`config.mk`:
```
export PLATFORM = asap7
export DESIGN_NAME = store_align_unit
export DESIGN_NICKNAME = d
export VERILOG_FILES = /design/src/rtl/store_align_unit.sv
export SDC_FILE = /design/constraint.sdc
export NUM_CORES = 1
export LEC_CHECK = 0
export BUFFER_PORTS_ARGS = -buffer_cell BUFx4_ASAP7_75t_R
export CORE_MARGIN = 0.5
export CORE_UTILIZATION = 55
export CORNER = TC
export CTS_CLUSTER_DIAMETER = 50
export DETAILED_ROUTE_END_ITERATION = 10
export PLACE_DENSITY = 0.88
export SYNTH_ARGS = -nofsm -noshare
export SYNTH_HDL_FRONTEND = slang
export SYNTH_SLANG_ARGS = --single-unit
```
`constraint.sdc`:
```
# times in ps, capacitances in fF
create_clock -name clk -period 539 [get_ports clk]
set_input_delay 26.95 -clock clk [delete_from_list [all_inputs] [get_ports clk]]
set_output_delay 26.95 -clock clk [all_outputs]
set_load 1 [all_outputs]
```
`src/rtl/store_align_unit.sv`:
```
// Store alignment unit: formats SB/SH/SW stores into word-aligned, lane-replicated memory
// writes through a 2-entry skid buffer. Optional trap on misaligned stores: STORE_MISALIGN_TRAP_EN.
module store_align_unit #(
  parameter int unsigned ADDR_W = 32
) (
  input  logic              clk,
  input  logic              reset_n,
  input  logic              in_valid,
  output logic              in_ready,
  input  logic [ADDR_W-1:0] in_addr,
  input  logic [31:0]       in_data,
  input  logic [1:0]        in_size,
  output logic              mem_valid,
  input  logic              mem_ready,
  output logic [ADDR_W-1:0] mem_addr,
  output logic [31:0]       mem_wdata,
  output logic [3:0]        mem_be,
  output logic              store_err,
  output logic [ADDR_W-1:0] err_addr
);

  typedef enum logic [1:0] {StEmpty, StOne, StTwo} state_e;

  typedef struct packed {
    logic [ADDR_W-1:0] addr;
    logic [31:0]       wdata;
    logic [3:0]        be;
  } entry_t;

  state_e state_q, state_d;
  entry_t out_q, skid_q, new_entry;
  logic   accept, drain, push, fmt_ok;
  logic [31:0] fmt_wdata;
  logic [3:0]  fmt_be;

  assign accept = in_valid && in_ready;
  assign drain  = mem_valid && mem_ready;

  always_comb begin
    fmt_wdata = '0;
    fmt_be    = '0;
    fmt_ok    = 1'b0;
    case (in_size)
      2'b00: begin
        fmt_wdata = {4{in_data[7:0]}};
        fmt_be    = 4'b0001 << in_addr[1:0];
        fmt_ok    = 1'b1;
      end
      2'b01: begin
        fmt_wdata = {2{in_data[15:0]}};
        fmt_be    = in_addr[1] ? 4'b1100 : 4'b0011;
        fmt_ok    = 1'b1;
      end
      2'b10: begin
        fmt_wdata = in_data;
        fmt_be    = 4'b1111;
        fmt_ok    = 1'b1;
      end
      default: ;
    endcase
  end

  assign new_entry = '{addr: {in_addr[ADDR_W-1:2], 2'b00}, wdata: fmt_wdata, be: fmt_be};

`ifdef STORE_MISALIGN_TRAP_EN
  logic              misaligned;
  logic              err_q;
  logic [ADDR_W-1:0] err_addr_q;

  assign misaligned = ((in_size == 2'b01) && in_addr[0]) ||
                      ((in_size == 2'b10) && (in_addr[1:0] != 2'b00));
  // Trapped stores are consumed here and never reach the buffer.
  assign push = accept && fmt_ok && !misaligned;

  always_ff @(posedge clk or negedge reset_n) begin
    if (!reset_n) begin
      err_q      <= 1'b0;
      err_addr_q <= '0;
    end else begin
      err_q <= accept && misaligned;
      if (accept && misaligned) err_addr_q <= in_addr;
    end
  end

  assign store_err = err_q;
  assign err_addr  = err_addr_q;
`else
  assign push      = accept && fmt_ok;
  assign store_err = 1'b0;
  assign err_addr  = '0;
`endif

  always_ff @(posedge clk or negedge reset_n) begin
    if (!reset_n) state_q <= StEmpty;
    else          state_q <= state_d;
  end

  always_comb begin
    state_d = state_q;
    case (state_q)
      StEmpty: if (push) state_d = StOne;
      StOne: begin
        if (push && !drain)      state_d = StTwo;
        else if (drain && !push) state_d = StEmpty;
      end
      StTwo:   if (drain) state_d = StOne;
      default: state_d = StEmpty;
    endcase
  end

  always_comb begin
    mem_valid = 1'b0;
    in_ready  = 1'b1;
    case (state_q)
      StOne:   mem_valid = 1'b1;
      StTwo: begin
        mem_valid = 1'b1;
        in_ready  = 1'b0;
      end
      default: ;
    endcase
  end

  always_ff @(posedge clk or negedge reset_n) begin
    if (!reset_n) begin
      out_q  <= '0;
      skid_q <= '0;
    end else begin
      case (state_q)
        StEmpty: if (push) out_q <= new_entry;
        StOne: begin
          if (push && drain) out_q  <= new_entry;
          else if (push)     skid_q <= new_entry;
        end
        StTwo:   if (drain) out_q <= skid_q;
        default: ;
      endcase
    end
  end

  assign mem_addr  = out_q.addr;
  assign mem_wdata = out_q.wdata;
  assign mem_be    = out_q.be;

endmodule

```
`asap7_excerpts/config.mk`:
```
# Excerpt of asap7/config.mk
# The design's config.mk overrides what is set with ?=.
export DONT_USE_CELLS          = *x1p*_ASAP7* *xp*_ASAP7*
export DONT_USE_CELLS          += SDF* ICG*
export PLACE_DENSITY ?= 0.60
export MIN_ROUTING_LAYER       ?= M2
export MIN_CLK_ROUTING_LAYER   ?= M4
export MAX_ROUTING_LAYER       ?= M7
```
`asap7_excerpts/tech.lef`:
```
# Excerpt of asap7/lef/asap7_tech_1x_201209.lef
LAYER M1
  TYPE ROUTING ;
  DIRECTION VERTICAL ;
  PITCH 0.036 ;
  WIDTH 0.018 ;
END M1
LAYER M2
  TYPE ROUTING ;
  DIRECTION HORIZONTAL ;
  WIDTH 0.018 ;
  PITCH 0.045 0.036 ;
END M2
LAYER M3
  TYPE ROUTING ;
  DIRECTION VERTICAL ;
  PITCH 0.036 ;
  WIDTH 0.018 ;
END M3
LAYER M4
  TYPE ROUTING ;
  DIRECTION HORIZONTAL ;
  PITCH 0.048 ;
  WIDTH 0.024 ;
END M4
LAYER M5
  TYPE ROUTING ;
  DIRECTION VERTICAL ;
  PITCH 0.048 ;
  WIDTH 0.024 ;
END M5
LAYER M6
  TYPE ROUTING ;
  DIRECTION HORIZONTAL ;
  PITCH 0.064 ;
  WIDTH 0.032 ;
END M6
LAYER M7
  TYPE ROUTING ;
  DIRECTION VERTICAL ;
  PITCH 0.064 ;
  WIDTH 0.032 ;
  TYPE ROUTING ;
  DIRECTION VERTICAL ;
END M7
# Excerpt of asap7/lef/asap7sc7p5t_28_R_1x_220121a.lef
SITE asap7sc7p5t
  CLASS CORE ;
  SIZE 0.054 BY 0.270 ;
END asap7sc7p5t
```
`asap7_excerpts/setRC.tcl`:
```
# Excerpt of asap7/setRC.tcl
# kohm/um and fF/um, for estimates until the routed wires are extracted.
set_layer_rc -layer M2 -resistance 4.62311E-02 -capacitance 1.84542E-01
set_layer_rc -layer M3 -resistance 3.63251E-02 -capacitance 1.53955E-01
set_layer_rc -layer M4 -resistance 2.03083E-02 -capacitance 1.89434E-01
set_layer_rc -layer M5 -resistance 1.93005E-02 -capacitance 1.71593E-01
set_layer_rc -layer M6 -resistance 1.18619E-02 -capacitance 1.76146E-01
set_layer_rc -layer M7 -resistance 1.25311E-02 -capacitance 1.47030E-01
set_wire_rc -signal -resistance 3.23151E-02 -capacitance 1.73323E-01
set_wire_rc -clock -resistance 5.13971E-02 -capacitance 1.44549E-01
```
`asap7_excerpts/cells.lib`:
```
/* An excerpt, not the whole library; the values are those that the flow read. It holds, for a
   selection of cell families, the type with the most total area after synthesis of run 1. It also
   covers part of the worst setup path after synthesis of run 1. Delay tables are given for some
   arcs of that path, cut to the rows and columns near its slews and loads. Where several tables fit
   an arc's edges, the slowest sets its delay; tables that set no delay on this path are left out.
   Further tables are examples, with their first few index points only. All files have the units and
   conditions of the first. Other cells, attributes and tables are omitted. */
/* asap7/lib/NLDM/asap7sc7p5t_AO_RVT_TT_nldm_211120.lib.gz */
library (asap7sc7p5t_AO_RVT_TT_nldm_211120) {
  delay_model : table_lookup;
  capacitive_load_unit (1,ff);
  leakage_power_unit : "1pW";
  time_unit : "1ps";
  voltage_unit : "1V";
  nom_temperature : 25;
  nom_voltage : 0.7;
  operating_conditions (PVT_0P7V_25C) {
    process : 1;
    temperature : 25;
    voltage : 0.7;
  }
  power_lut_template (power_template_7x7_x1) {
    variable_1 : input_transition_time;
    variable_2 : total_output_net_capacitance;
  }
  cell (AO21x1_ASAP7_75t_R) {
    area : 0.08748;
    leakage_power () {
      value : 121.333;
    }
    pin (Y) {
      direction : output;
      function : "(A1 * A2) + (B)";
      internal_power () {
        related_pin : "B";
        when : "(!A1 * !A2)";
        rise_power (power_template_7x7_x1) {
          index_1 ("5, 10, 20");
          index_2 ("0.72, 1.44, 2.88");
          values ( \
            "0.101072, 0.105126, 0.108445", \
            "0.096912, 0.100737, 0.104178", \
            "0.092836, 0.0960597, 0.100402" \
          );
        }
      }
    }
    pin (A1) {
      direction : input;
      capacitance : 0.556025;
    }
    pin (A2) {
      direction : input;
      capacitance : 0.57002;
    }
    pin (B) {
      direction : input;
      capacitance : 0.570737;
    }
  }
}
/* asap7/lib/NLDM/asap7sc7p5t_INVBUF_RVT_TT_nldm_220122.lib.gz */
library (asap7sc7p5t_INVBUF_RVT_TT_nldm_211120) {
  lu_table_template (delay_template_7x7_x1) {
    variable_1 : input_net_transition;
    variable_2 : total_output_net_capacitance;
  }
  cell (BUFx2_ASAP7_75t_R) {
    area : 0.0729;
    leakage_power () {
      value : 136.426;
    }
    pin (Y) {
      direction : output;
      function : "A";
      timing () {
        related_pin : "A";
        timing_sense : positive_unate;
        timing_type : combinational;
        cell_fall (delay_template_7x7_x1) {
          index_1 ("20, 40");
          index_2 ("1.44, 2.88, 5.76");
          values ( \
            "23.8343, 26.8191, 32.0155", \
            "30.2713, 33.4216, 38.7057" \
          );
        }
      }
    }
    pin (A) {
      direction : input;
      capacitance : 0.534279;
    }
  }
  cell (BUFx4f_ASAP7_75t_R) {
    area : 0.11664;
    pin (Y) {
      direction : output;
      function : "A";
      timing () {
        related_pin : "A";
        timing_sense : positive_unate;
        timing_type : combinational;
        cell_fall (delay_template_7x7_x1) {
          index_1 ("20, 40");
          index_2 ("2.88, 5.76, 11.52");
          values ( \
            "22.941, 25.9408, 31.1485", \
            "29.1482, 32.2832, 37.5894" \
          );
        }
      }
    }
    pin (A) {
      direction : input;
      capacitance : 1.00419;
    }
  }
}
/* asap7/lib/NLDM/asap7sc7p5t_OA_RVT_TT_nldm_211120.lib.gz */
library (asap7sc7p5t_OA_RVT_TT_nldm_211120) {
  lu_table_template (delay_template_7x7_x1) {
    variable_1 : input_net_transition;
    variable_2 : total_output_net_capacitance;
  }
  cell (OAI21x1_ASAP7_75t_R) {
    area : 0.11664;
    pin (Y) {
      direction : output;
      function : "(!A1 * !A2) + (!B)";
      timing () {
        related_pin : "B";
        timing_sense : negative_unate;
        timing_type : combinational;
        when : "(!A1 * A2)";
        cell_rise (delay_template_7x7_x1) {
          index_1 ("10, 20");
          index_2 ("0.72, 1.44");
          values ( \
            "7.60253, 9.22537", \
            "10.0604, 12.2765" \
          );
        }
      }
    }
    pin (A1) {
      direction : input;
      capacitance : 1.1124;
    }
    pin (A2) {
      direction : input;
      capacitance : 0.952497;
    }
    pin (B) {
      direction : input;
      capacitance : 1.25069;
    }
  }
}
/* asap7/lib/NLDM/asap7sc7p5t_SEQ_RVT_TT_nldm_220123.lib */
library (asap7sc7p5t_SEQ_RVT_TT_nldm_220123) {
  lu_table_template (delay_template_7x7) {
    variable_1 : input_net_transition;
    variable_2 : total_output_net_capacitance;
  }
  power_lut_template (passive_power_template_7x1) {
    variable_1 : input_transition_time;
  }
  cell (DFFASRHQNx1_ASAP7_75t_R) {
    area : 0.37908;
    leakage_power () {
      value : 288.555;
    }
    pin (QN) {
      direction : output;
      function : "IQN";
      timing () {
        related_pin : "CLK";
        timing_sense : non_unate;
        timing_type : rising_edge;
        cell_fall (delay_template_7x7) {
          index_1 ("5, 10, 20");
          index_2 ("1.44, 2.88, 5.76, 11.52");
          values ( \
            "58.133, 67.2161, 80.6453, 102.26", \
            "59.8579, 68.9454, 82.3745, 103.994", \
            "63.2169, 72.3062, 85.7377, 107.359" \
          );
        }
      }
    }
    pin (CLK) {
      direction : input;
      capacitance : 0.462899;
      internal_power () {
        when : "(!D * !RESETN * !SETN * !QN)";
        rise_power (passive_power_template_7x1) {
          index_1 ("5, 10");
          values ( \
            "0.267014, 0.264108" \
          );
        }
      }
    }
    pin (D) {
      direction : input;
      capacitance : 0.561679;
    }
    pin (RESETN) {
      direction : input;
      capacitance : 0.73979;
    }
    pin (SETN) {
      direction : input;
      capacitance : 1.07945;
    }
    ff (IQN,IQNN) {
      clear : "!SETN";
      clocked_on : "CLK";
      next_state : "!D";
      preset : "!RESETN";
    }
  }
}
/* asap7/lib/NLDM/asap7sc7p5t_SIMPLE_RVT_TT_nldm_211120.lib.gz */
library (asap7sc7p5t_SIMPLE_RVT_TT_nldm_211120) {
  lu_table_template (delay_template_7x7_x1) {
    variable_1 : input_net_transition;
    variable_2 : total_output_net_capacitance;
  }
  cell (OR4x1_ASAP7_75t_R) {
    area : 0.10206;
    pin (Y) {
      direction : output;
      function : "(A) + (B) + (C) + (D)";
      timing () {
        related_pin : "B";
        timing_sense : positive_unate;
        timing_type : combinational;
        cell_fall (delay_template_7x7_x1) {
          index_1 ("5, 10, 20");
          index_2 ("0.72, 1.44");
          values ( \
            "34.338, 38.4063", \
            "35.3552, 39.434", \
            "37.5363, 41.6042" \
          );
        }
      }
    }
    pin (A) {
      direction : input;
      capacitance : 0.596175;
    }
    pin (B) {
      direction : input;
      capacitance : 0.551855;
    }
    pin (C) {
      direction : input;
      capacitance : 0.547777;
    }
    pin (D) {
      direction : input;
      capacitance : 0.567232;
    }
  }
  cell (OR5x2_ASAP7_75t_R) {
    area : 0.13122;
    pin (Y) {
      direction : output;
      function : "(A) + (B) + (C) + (D) + (E)";
      timing () {
        related_pin : "A";
        timing_sense : positive_unate;
        timing_type : combinational;
        cell_fall (delay_template_7x7_x1) {
          index_1 ("20, 40");
          index_2 ("1.44, 2.88, 5.76, 11.52");
          values ( \
            "50.06, 55.2729, 63.3991, 76.363", \
            "54.971, 60.1742, 68.3048, 81.2342" \
          );
        }
      }
    }
    pin (A) {
      direction : input;
      capacitance : 0.517105;
    }
    pin (B) {
      direction : input;
      capacitance : 0.469478;
    }
    pin (C) {
      direction : input;
      capacitance : 0.467634;
    }
    pin (D) {
      direction : input;
      capacitance : 0.469152;
    }
    pin (E) {
      direction : input;
      capacitance : 0.506193;
    }
  }
}
```
==> Word level (Yosys, flattened, before mapping) <==
Cells that the tools add are included.
{ "word_totals": {"wordCells": 48, "regBits": 136, "out_inout_bits": 103} }
{ "classes": {"reduce_logical": 16, "shifts": 1, "eq_ne": 8, "bitwise_logic": 1, "mux": 15} }
{ "op_table": {"columns": ["operator", "count"], "rows": [
  ["68-bit two-way mux", 3],
  ["68-bit one-hot mux with 3 select lines", 1],
  ["32-bit one-hot mux with 3 select lines", 1],
  ["4-bit one-hot mux with 3 select lines", 1],
  ["2-bit two-way mux", 4],
  ["1-bit logical AND", 6],
  ["2-bit inequality test, second input constant", 3],
  ["2-bit one-hot mux with 3 select lines", 1],
  ["3-bit AND reduction", 2],
  ["2-bit by 1-bit == test with 1-bit output, second input constant", 2],
  ["2-bit == test, second input constant", 2],
  ["2-bit zero test", 2],
  ["4-bit two-way mux", 1],
  ["4-bit AND reduction", 1],
  ["1-bit by 2-bit << shifter with 4-bit output, first input constant", 1],
  ["1-bit two-way mux", 3],
  ["3-bit inequality test, second input constant", 1],
  ["3-bit nonzero test", 1],
  ["3-bit OR reduction", 1],
  ["1-bit zero test", 2],
  ["2-bit OR reduction", 1],
  ["1-bit inverter", 1]
]} }

==> Logic depth before layout (Yosys ltp) <==
Gate-level depths: netlist of run 1.
{ "depth": {"depth_word": 9, "depth_mapped": 7} }

==> Worst setup path after synthesis of run 1 <==
OpenSTA, ideal clock, no wires.
{ "synth_timing": {"path_kind": "flip-flop to flip-flop", "startpoint": "reg state_q[0]", "endpoint": "reg skid_q[2] in the netlist's numbering", "setup_ps": 26.7, "t_required_ps": 512.3, "n_path_buf": 2, "arrival_ps": 242.1, "slack_ps": 270.2, "path_stages_with_launch": 6, "synth_period_minus_slack_ps": 268.8, "path_cell_list": "DFFASRHQNx1 > BUFx2 > OR5x2 > BUFx4f > OR4x1 > OAI21x1"} }
{ "synth_via": {"elab_chain_cells": 7} }
{ "synth_rtl": {"columns": ["element", "line_no", "rtl"], "rows": [
  ["from (decl)", "30", "state_e state_q, state_d;"],
  ["from (signal assigned)", "94", "if (!reset_n) state_q <= StEmpty;"],
  ["from (signal assigned)", "95", "else state_q <= state_d;"],
  ["2-bit == test / 2-bit by 1-bit == test with 1-bit output (equally long branches)", "114, 129", null],
  ["2-bit OR reduction (no source line) / 1-bit two-way mux (equally long branches)", null, null],
  ["1-bit two-way mux / 1-bit logical AND (equally long branches)", "114, 36", null],
  ["1-bit logical AND (on tied branches)", "37, 88", null],
  ["1-bit logical AND", "132", "if (push && drain) out_q <= new_entry;"],
  ["1-bit inverter (no source line)", null, null],
  ["3-bit AND reduction (no source line) *", null, null],
  ["to (signal assigned)", "133", "else if (push) skid_q <= new_entry;"],
  ["to (decl)", "31", "entry_t out_q, skid_q, new_entry;"]
]} }
Every way passes the cells marked *; elsewhere a longest branch is shown, timed or not.
A chain may end at the register's enable or synchronous reset.

==> Worst setup path in the final report of run 1 <==
{ "layout_timing": {"startpoint": "reg state_q[1]", "endpoint": "out in_ready"} }
{ "layout_via": {"elab_chain_cells": 2} }
{ "layout_rtl": {"columns": ["element", "line_no", "rtl"], "rows": [
  ["2-bit == test", "114", "case (state_q)"],
  ["1-bit two-way mux", "114", null],
  ["to (decl)", "9", "output logic in_ready,"]
]} }
No other way between the ends.

==> The excerpt's cells in the synthesized netlist of run 1 <==
{ "synth_cells_by_type": {"columns": ["cell", "count", "area_um2"], "rows": [
  ["DFFASRHQNx1", 134, 50.797],
  ["AO21x1", 88, 7.698],
  ["BUFx2", 82, 5.978],
  ["OAI21x1", 34, 3.966],
  ["OR4x1", 3, 0.306],
  ["BUFx4f", 2, 0.233],
  ["OR5x2", 1, 0.131],
  ["types not in the excerpt (23)", 442, 40.357],
  ["total", 786, 109.467]
]} }

==> Cell delays on the worst setup path before layout of run 1 <==
OpenSTA, ideal clock, no wires.
{ "synth_path_start": {"path_kind": "flip-flop to flip-flop", "launch_clk_at_ps": 0.0} }
{ "synth_path_arcs": {"columns": ["cell", "pins", "edges", "input_transition_ps", "fanout", "load_cap_fF", "arc_delay_ps"], "rows": [
  ["DFFASRHQNx1", "CLK to QN", "rise to fall", 0.0, 5, 3.13, 66.7],
  ["BUFx2", "A to Y", "fall to fall", 39.8, 10, 5.45, 38.1],
  ["OR5x2", "A to Y", "fall to fall", 23.3, 7, 4.19, 59.8],
  ["BUFx4f", "A to Y", "fall to fall", 30.4, 10, 5.70, 29.2],
  ["OR4x1", "B to Y", "fall to fall", 14.7, 1, 1.25, 39.4],
  ["OAI21x1", "B to Y", "fall to rise", 17.8, 1, 0.56, 9.1]
]} }
{ "synth_path_end": {"arrival_ps": 242.1, "t_required_ps": 512.3, "slack_ps": 270.2} }

==> results_dict.tcl, run 1 <==
set metrics [dict create \
    outcome "complete, no violations" \
    cp_top_family "buffers and inverters" \
    tritoncts "done" \
    synth_comb_area_leader "compound AO/OA/AOI/OAI gates" \
    coreArea_sq_um 197 \
    synthTopCellsByArea "DFFASRHQNx1 46%, AO21x1 7.0%, AO221x1 6.4%" \
    synthSimpleGateAreaFrac_pct 8.86 \
    m2Wirelength_microns 732 \
    drt_first_pass_iters 5 \
    ios 173 \
    grt_pass1_wl_microns 3970 \
    yosysUniqueCellTypes 30 \
    synth-adder-area-share_pct 0 \
    overflow 0 \
    wl_m4_microns 379 \
    num_rows 52 \
    hold_viol 0 \
    clkTransAtPathRegs_ps 15 \
    cp-end-kind "primary output" \
    path_cells "INVx2, AND2x2, INVx1, BUFx4" \
    top_layer "M5" \
    p_per_area_mw_per_mm2 8960 \
    syn_area_per_cell_sq_um 0.139 \
    setup_tns_ps 0 \
    fin_ws_ps 83.2 \
    yosysMostFrequentCell "INVx1" \
    yosys.area.top_type "DFFASRHQNx1" \
    synth-seq-area-share_pct 46.4 \
    pre_cts_ws_ps 166 \
    die_y_microns 15.1 \
    drive_gt1_share_pct 37.9 \
    maxCapViolCount 0 \
    ctsHtreeMaxLevel 4 \
    cts_sinks 134 \
    ir_drop_mv 2.75 \
    die_width_microns 15.1 \
    synth_cells 786 \
    cts_made_buffers 17 \
    slowest_stage "DFFASRHQNx1" \
    ant_nets 0 \
    synth_warnings 1 \
    final_max_slew_viol_count 0 \
    cts_root_buf "BUFx4" \
    drt_iter0_drc 324 \
    path_max_fanout 23 \
    fill_cells 881 \
    synth_compound_area_share_pct 31.9 \
    synthTopCellsByCount "135 x INVx1, 134 x DFFASRHQNx1, 88 x AO21x1, 82 x BUFx2, 57 x OA21x2" \
    post-route-period-util_pct 84.6 \
    synthFlopType "DFFASRHQNx1" \
    synthXorXnorAreaFrac_pct 0.147 \
    wl_per_cell_microns 2.02 \
    criticalPathCategory "flip-flop to primary output" \
    start_util_pct 55.5 \
    rsz0062_at_grt "no" \
    antenna_cells 0 \
    path_buf_inv 3 \
    remaining_drc_errors 0 \
    via_per_inst 7.20 \
    period_needed_ps 456 \
    cts_buffer_depth 2 \
    hold_path.class "input port to flip-flop" \
    synth_top_area_share_pct 46.4 \
    max_freq_mhz 2190 \
    final_util_pct 71.0 \
    async_reset_ff_share_pct 100 \
    routed_wl_microns 2520 \
    vias 8944 \
    p_leak_nw 95.9 \
    grt_max_degree 58 \
    cp.required_ps 512 \
    nNetsFinal 1199 \
    gp_congestion 0.572 \
    dpl.hpwl_microns 1580 \
    dieArea_sq_um 228 \
    cts_setup_buffers 0 \
    syn_area_sq_um 109 \
    skew_ps 5.65 \
    synth-seq-cells 134 \
    slew-limit-headroom_pct 31.1 \
    wl_m3_microns 1300 \
    setup_viol 0 \
    insertion_delay_ps 85 \
    grt_pass1_vias 8165 \
    worst_pin_slew_ps 220 \
    max_stage_delay_ps 118 \
    grt_util_all_layers_pct 13.6 \
    critPathArrivalTime_ps 429 \
    area_delta_synth_final_pct 27.8 \
    io_buffers 137 \
    critical_path.startpoint_type "flip-flop" \
]
state kept, by name (all words and copies together), names as in the netlist:
name and cells:
mem_be 4, mem_addr 30, state_q 2, mem_wdata 32, skid_q 66
layout by cell type (no fill, tap or decap), drive strengths merged:
master     synthesis  routed
AND2              21      21
AND3               3       3
AND4               1       1
AO21              88      88
AO22              16      16
AO221             48      48
AO31               8       8
AO32               8       8
AOI211             1       1
AOI22              5       5
BUF              101     285
DFFASRHQN        134     134
INV              136     138
NAND2              4       4
NOR2              34      34
OA21              57      57
OA211             38      38
OAI21             34      34
OR2                1       1
OR3               41      41
OR4                3       3
OR5                1       1
TIEHI              1     134
TIELO              1      35
XOR2               1       1
worst reg2reg max path: stages (launching register included):
cell and delay, ps:
DFFASRHQNx1 118, INVx2 54, OA21x2 49, BUFx3 51
OA211x2 78, AOI22x1 17
what timing repair did:
action,4_1_cts,5_1_grt
setup endpoints to repair,0,0
hold endpoints to repair,206,0
hold buffers,108,0
resized for setup,0,0
final cells by class:
| cell class | count | area, sq um | share of cell area [%] |
|---|---|---|---|
| flip-flops and latches | 134 | 50.8 | 36.3 |
| multi-input cells | 413 | 44.8 | 32.0 |
| repair buffers | 258 | 23.2 | 16.6 |
| tie cells | 169 | 7.39 | 5.28 |
| inverters | 136 | 5.98 | 4.27 |
| clock buffers | 27 | 4.59 | 3.28 |
| well taps | 104 | 3.03 | 2.17 |
| clock inverters | 2 | 0.160 | 0.115 |
report_power, final:
group | switching, mW | total (mW) | internal (mW) | leakage (nW)
logic | 0.216 | 0.474 | 0.258 | 66.1
registers | 0.0615 | 0.500 | 0.438 | 23.0
clock network | 0.109 | 0.279 | 0.171 | 6.78
through the flow:
stage	total power, mW	cells	hold slack, ps	cell area (sq um)
final	1.25	1243	4.78	140
after global routing	1.29	1243	2.01	140
after CTS	1.25	1243	1.89	140
after detailed placement	0.957	1106	56.8	127
after global placement	0.949	1106	55.8	127
after floorplan	0.821	953	5.79	117
metal layers:
| layer | track usage, % | up-vias |
|---|---|---|
| M7 | 0 | - |
| M6 | 0 | 0 |
| M5 | 4.16 | 0 |
| M4 | 3.05 | 152 |
| M3 | 28.6 | 933 |
| M2 | 30.5 | 4677 |
| M1 | - | 3182 |
worst paths after layout:
| path | startpoint | slack, ps | to | depth (start not counted) |
|---|---|---|---|---|
| min in group asynchronous | reset_n | 5 | skid_q[55] | 4 |
| max in group asynchronous | reset_n | 383 | skid_q[12] | 5 |
| min | in_addr[30] | 5 | mem_addr[30] | 5 |
| max | state_q[1] | 83 | in_ready | 4 |
| min reg2reg | skid_q[0] | 57 | skid_q[0] | 1 |
| max reg2reg | state_q[1] | 147 | mem_be[0] | 5 |
logic make-up (layout without fill, tap and decap cells):
group,after synthesis,in the layout
other,2,169
AO/OA/AOI/OAI,303,303
AND/OR/NAND/NOR,109,109
XOR/XNOR,1,1
buffers and inverters,237,423
flip-flops,134,134
No activity file was read; power rests on OpenSTA's default activity.
==> run 2, diff against run 1 <==
--- a/config.mk
+++ b/config.mk
@@ -7,11 +7,11 @@
 export LEC_CHECK = 0
 export BUFFER_PORTS_ARGS = -buffer_cell BUFx4_ASAP7_75t_R
 export CORE_MARGIN = 0.5
-export CORE_UTILIZATION = 55
+export CORE_UTILIZATION = 51
 export CORNER = TC
 export CTS_CLUSTER_DIAMETER = 50
 export DETAILED_ROUTE_END_ITERATION = 10
-export PLACE_DENSITY = 0.88
+export PLACE_DENSITY = 0.86
 export SYNTH_ARGS = -nofsm -noshare
 export SYNTH_HDL_FRONTEND = slang
 export SYNTH_SLANG_ARGS = --single-unit
==> constraint.sdc (replaced) <==
# times in ps, capacitances in fF
create_clock -name clk -period 370 [get_ports clk]
set_input_delay 18.5 -clock clk [delete_from_list [all_inputs] [get_ports clk]]
set_output_delay 18.5 -clock clk [all_outputs]
set_load 1 [all_outputs]
==> run 2 against run 1 <==
Net effect: critical path depth is the same; clock skew grew 3.0 ps; cell area grew 4.9%; global-route usage shrank 0.71 points; critical path type unchanged; largest cell class unchanged.
==> results_dict.tcl, run 2 (synthesized netlist as in run 1, its figures left out) <==
set metrics [dict create \
    outcome "complete, no violations" \
    hold_path.class "input port to flip-flop" \
    largest_reg_flops 66 \
    nNetsFinal 1284 \
    r2r-start "state_q[0]" \
    criticalPathCategory "flip-flop to primary output" \
    io_buffers 137 \
    rsz0062_at_grt "no" \
    num_rows 54 \
    path_cells "AND2x2, INVx1, BUFx3, BUFx4" \
    critical_path.startpoint_type "flip-flop" \
    hold_viol 0 \
    seqCellArea_sq_um 50.8 \
    max_stage_delay_ps 100 \
    routed_wl_microns 2640 \
    cts_root_buf "BUFx4" \
    remaining_drc_errors 0 \
    via_per_inst 7.00 \
    grt_max_degree 62 \
    grt_pass1_wl_microns 4070 \
    p_leak_nw 103 \
    tritoncts "done" \
    fin_area_sq_um 147 \
    drt_first_pass_iters 4 \
    cts_made_buffers 17 \
    path_buf_inv 3 \
    ff2ff_path_depth 5 \
    cp_top_family "flip-flops" \
    coreArea_sq_um 213 \
    grt_util_all_layers_pct 12.9 \
    die_y_microns 15.7 \
    skew_ps 8.69 \
    final_common_cell "BUFx2" \
    maxCapViolCount 0 \
    area_delta_synth_final_pct 34.1 \
    timing.rr.end "mem_wdata[25]" \
    final_cell_mix "182 x BUFx2, 138 x BUFx4, 134 x INVx1, 134 x DFFASRHQNx1, 134 x TIEHIx1" \
    setup_viol 0 \
    insertion_delay_ps 88 \
    multiInputGateArea_sq_um 44.8 \
    overflow 0 \
    drive_gt1_share_pct 42.4 \
    die_width_microns 15.7 \
    placed_cell_area_sq_um 128 \
    worstHoldStart "in_data[9]" \
    wl_per_cell_microns 1.98 \
    place_inst 1119 \
    dpl.hpwl_microns 1600 \
    slowest_stage "DFFASRHQNx1" \
    stdcell_count 1335 \
    start_util_pct 51.5 \
    worst_pin_slew_ps 282 \
    setup_tns_ps 0 \
    critPathArrivalTime_ps 334 \
    ir_drop_mv 4.40 \
    fill_cells 913 \
    path_max_fanout 20 \
    cp-end-kind "primary output" \
    ant_nets 0 \
    max_freq_mhz 2840 \
    vias 9349 \
    regMostFlops "skid_q" \
    p_per_area_mw_per_mm2 12900 \
    cts_sinks 134 \
    cts_buffer_depth 2 \
    period_needed_ps 352 \
    grt_pass1_vias 8470 \
    final_max_slew_viol_count 0 \
    whs_endpoint "skid_q[13]" \
    gp_congestion 0.552 \
    dieArea_sq_um 245 \
    clkTransAtPathRegs_ps 15 \
    drt_iter0_drc 335 \
    hold_depth 4 \
    timing.hold.ws_ps 1.88 \
    post-route-period-util_pct 95.2 \
    r2r_slack_ps 37 \
    ctsHtreeMaxLevel 4 \
    cp.required_ps 352 \
    slew-limit-headroom_pct 11.9 \
    cts_resized 0 \
    ios 173 \
    antenna_cells 0 \
]
==> run 2: stage by stage <==
step / power, mW / setup slack, ps / util, %
after CTS: 1.88 / 9.58 / 68.0
final: 1.90 / 17.8 / 69.1
after global routing: 1.95 / 4.52 / 69.1
after global placement: 1.38 / 55.2 / 60.3
after floorplan: 1.20 / 101 / -
after detailed placement: 1.40 / 50.1 / 60.3
==> run 2: final cells by class <==
type                            count  area share (%)
Sequential cell                   134            34.6
Multi-Input combinational cell    413            30.5
Timing Repair Buffer              343            20.2
Tie cell                          169            5.04
Inverter                          136            4.07
Clock buffer                       20            2.69
Tap cell                          108            2.15
Clock inverter                     12           0.775
==> run 2: metal layers <==
metal  vias up  GRT usage (%)  routed length (microns)
M1        3355              -                        -
M2        4852           27.6                      746
M3         975           27.6                     1360
M4         165           3.58                      406
M5           2           4.18                      123
M6           0              0                        0
M7           -              0                        0
==> run 2: how the worst max path moves through the flow <==
stage                           from            end  slack (ps)  cells past startpoint
after floorplan           state_q[0]      skid_q[2]         101                      5
after global placement    state_q[0]  mem_wdata[29]          55                      5
after detailed placement  state_q[0]  mem_wdata[12]          50                      5
after CTS                 state_q[1]       in_ready          10                      5
after global routing      state_q[0]       in_ready           5                      4
final                     state_q[0]       in_ready          18                      4
==> run 2: power by group <==
part | switching [mW] | internal (mW)
Sequential | 0.0873 | 0.637
Combinational | 0.328 | 0.417
Clock | 0.191 | 0.238
==> run 2: worst register-to-register path, stage by stage (launching register included) <==
cell	delay [ps]
DFFASRHQNx1	100
OR2x2	38
OA21x2	41
NAND2x1	33
BUFx6f	49
AO22x2	48
==> run 2: repair_timing <==
action | 4_1_cts | 5_1_grt
setup endpoints to repair | 0 | 1
hold buffers | 155 | 27
hold endpoints to repair | 187 | 30
setup buffers | 0 | 2
==> run 3, diff against run 2 <==
--- a/config.mk
+++ b/config.mk
@@ -6,6 +6,7 @@
 export NUM_CORES = 1
 export LEC_CHECK = 0
 export BUFFER_PORTS_ARGS = -buffer_cell BUFx4_ASAP7_75t_R
+export CORE_ASPECT_RATIO = 0.7
 export CORE_MARGIN = 0.5
 export CORE_UTILIZATION = 51
 export CORNER = TC
==> run 3 against run 2 <==
Net effect: clock skew decreased by 1.9 ps; largest cell class unchanged; register-to-register slack improved by 6 ps; non-clock buffer count decreased by 18.
==> results_dict.tcl, run 3 (synthesized netlist as in run 1, its figures left out) <==
set metrics [dict create \
    skew_ps 6.74 \
    regMostFlops "skid_q" \
    rsz0062_at_grt "no" \
    hold_depth 5 \
    hold_viol 0 \
    antenna_cells 0 \
    cp-end-kind "flip-flop" \
    coreArea_sq_um 212 \
    stdcell_count 1299 \
    routed_wl_microns 2600 \
    timing.hold.ws_ps 3.54 \
    ff2ff_path_depth 6 \
    drt_iter0_drc 335 \
    grt_util_all_layers_pct 12.8 \
    largest_reg_flops 66 \
    cts_made_buffers 17 \
    criticalPathCategory "flip-flop to flip-flop" \
    drive_gt1_share_pct 41.6 \
    nNetsFinal 1266 \
    final_max_slew_viol_count 0 \
    ant_nets 0 \
    critPathArrivalTime_ps 402 \
    num_rows 45 \
    cts_setup_buffers 0 \
    grt_max_degree 65 \
    insertion_delay_ps 85 \
    clkTransAtPathRegs_ps 16 \
    worst_pin_slew_ps 159 \
    setup_tns_ps 0 \
    post-route-period-util_pct 88.5 \
    area_delta_synth_final_pct 32.6 \
    setup_viol 0 \
    cp.required_ps 445 \
    tritoncts "done" \
    max_freq_mhz 3050 \
    fill_cells 953 \
    critical_path.startpoint_type "flip-flop" \
    gp_congestion 0.561 \
    grt_pass1_wl_microns 4020 \
    dieArea_sq_um 245 \
    maxCapViolCount 0 \
    path_max_fanout 61 \
    final_cell_mix "171 x BUFx2, 138 x BUFx4, 134 x DFFASRHQNx1, 134 x TIEHIx1, 133 x INVx1" \
    ir_drop_mv 4.16 \
    wl_per_cell_microns 2.00 \
    ios 173 \
    p_leak_nw 102 \
    die_y_microns 13.3 \
    place_inst 1095 \
    cts_root_buf "BUFx4" \
    start_util_pct 51.7 \
    hold_path.class "input port to flip-flop" \
    cts_sinks 134 \
    io_buffers 137 \
    slew-limit-headroom_pct 50.2 \
    cts_buffer_depth 2 \
    ctsHtreeMaxLevel 4 \
    via_per_inst 7.09 \
    grt_pass1_vias 8256 \
    die_width_microns 18.5 \
    period_needed_ps 327 \
    dpl.hpwl_microns 1620 \
    remaining_drc_errors 0 \
    final_common_cell "BUFx2" \
    p_per_area_mw_per_mm2 13100 \
    drt_first_pass_iters 6 \
    overflow 0 \
    outcome "complete, no violations" \
    vias 9206 \
]
==> run 3: layer usage <==
metal	up-vias	track usage, %	routed length (microns)	part of all wire (%)
M1	3319	-	-	-
M4	154	3.73	423	16
M5	0	3.67	104	4.0
M7	-	0	0	0
M6	0	0	0	0
M2	4765	30.8	822	32
M3	968	24.7	1250	48
==> run 3: area by class of cell <==
class	instances	area [sq um]	share of cell area, %
Clock buffer	23	4.51	3.10
Clock inverter	9	0.758	0.522
Inverter	136	5.99	4.13
Multi-Input combinational cell	413	44.8	30.9
Sequential cell	134	50.8	35.0
Tap cell	90	2.62	1.81
Tie cell	169	7.39	5.09
Timing Repair Buffer	325	28.3	19.5
==> run 3: final timing paths <==
kind	start	slack, ps	to
setup / recovery	state_q[1]	43	skid_q[51]
hold / removal	in_valid	4	state_q[0]
setup reg to reg	state_q[1]	43	skid_q[51]
hold reg to reg	skid_q[0]	56	skid_q[0]
max in group asynchronous	reset_n	296	mem_wdata[26]
min in group asynchronous	reset_n	9	skid_q[3]
==> run 3: timing repair <==
| action | 4_1_cts | 5_1_grt |
|---|---|---|
| setup endpoints to repair | 0 | 1 |
| endpoints found under the hold margin | 195 | 26 |
| hold buffers | 149 | 23 |
==> run 3: critical path, cell delays in order, from the launching register on <==
cell         delay (ps)
DFFASRHQNx1          71
BUFx3                53
AND4x1               53
BUFx6f               52
NOR2x1               25
AO21x1               27
BUFx2                20
==> run 3: report_power, final <==
part / leakage (nW) / total [mW] / switching, mW / internal [mW]
Sequential: 23.0 / 0.725 / 0.0877 / 0.638
Clock: 7.54 / 0.439 / 0.179 / 0.260
Combinational: 71.4 / 0.741 / 0.327 / 0.413
Total: 102 / 1.91 / 0.594 / 1.31
==> run 3: per-stage QoR <==
| step | setup WS, ps | instance area (sq um) | util [%] | total power [mW] |
|---|---|---|---|---|
| global route | 32.8 | 145 | 68.5 | 1.96 |
| floorplan | 101 | 117 | - | 1.20 |
| global placement | 65.1 | 127 | 60.1 | 1.38 |
| finish | 42.6 | 145 | 68.5 | 1.91 |
| CTS | 2.07 | 143 | 67.7 | 1.89 |
| detailed placement | 60.6 | 127 | 60.1 | 1.40 |
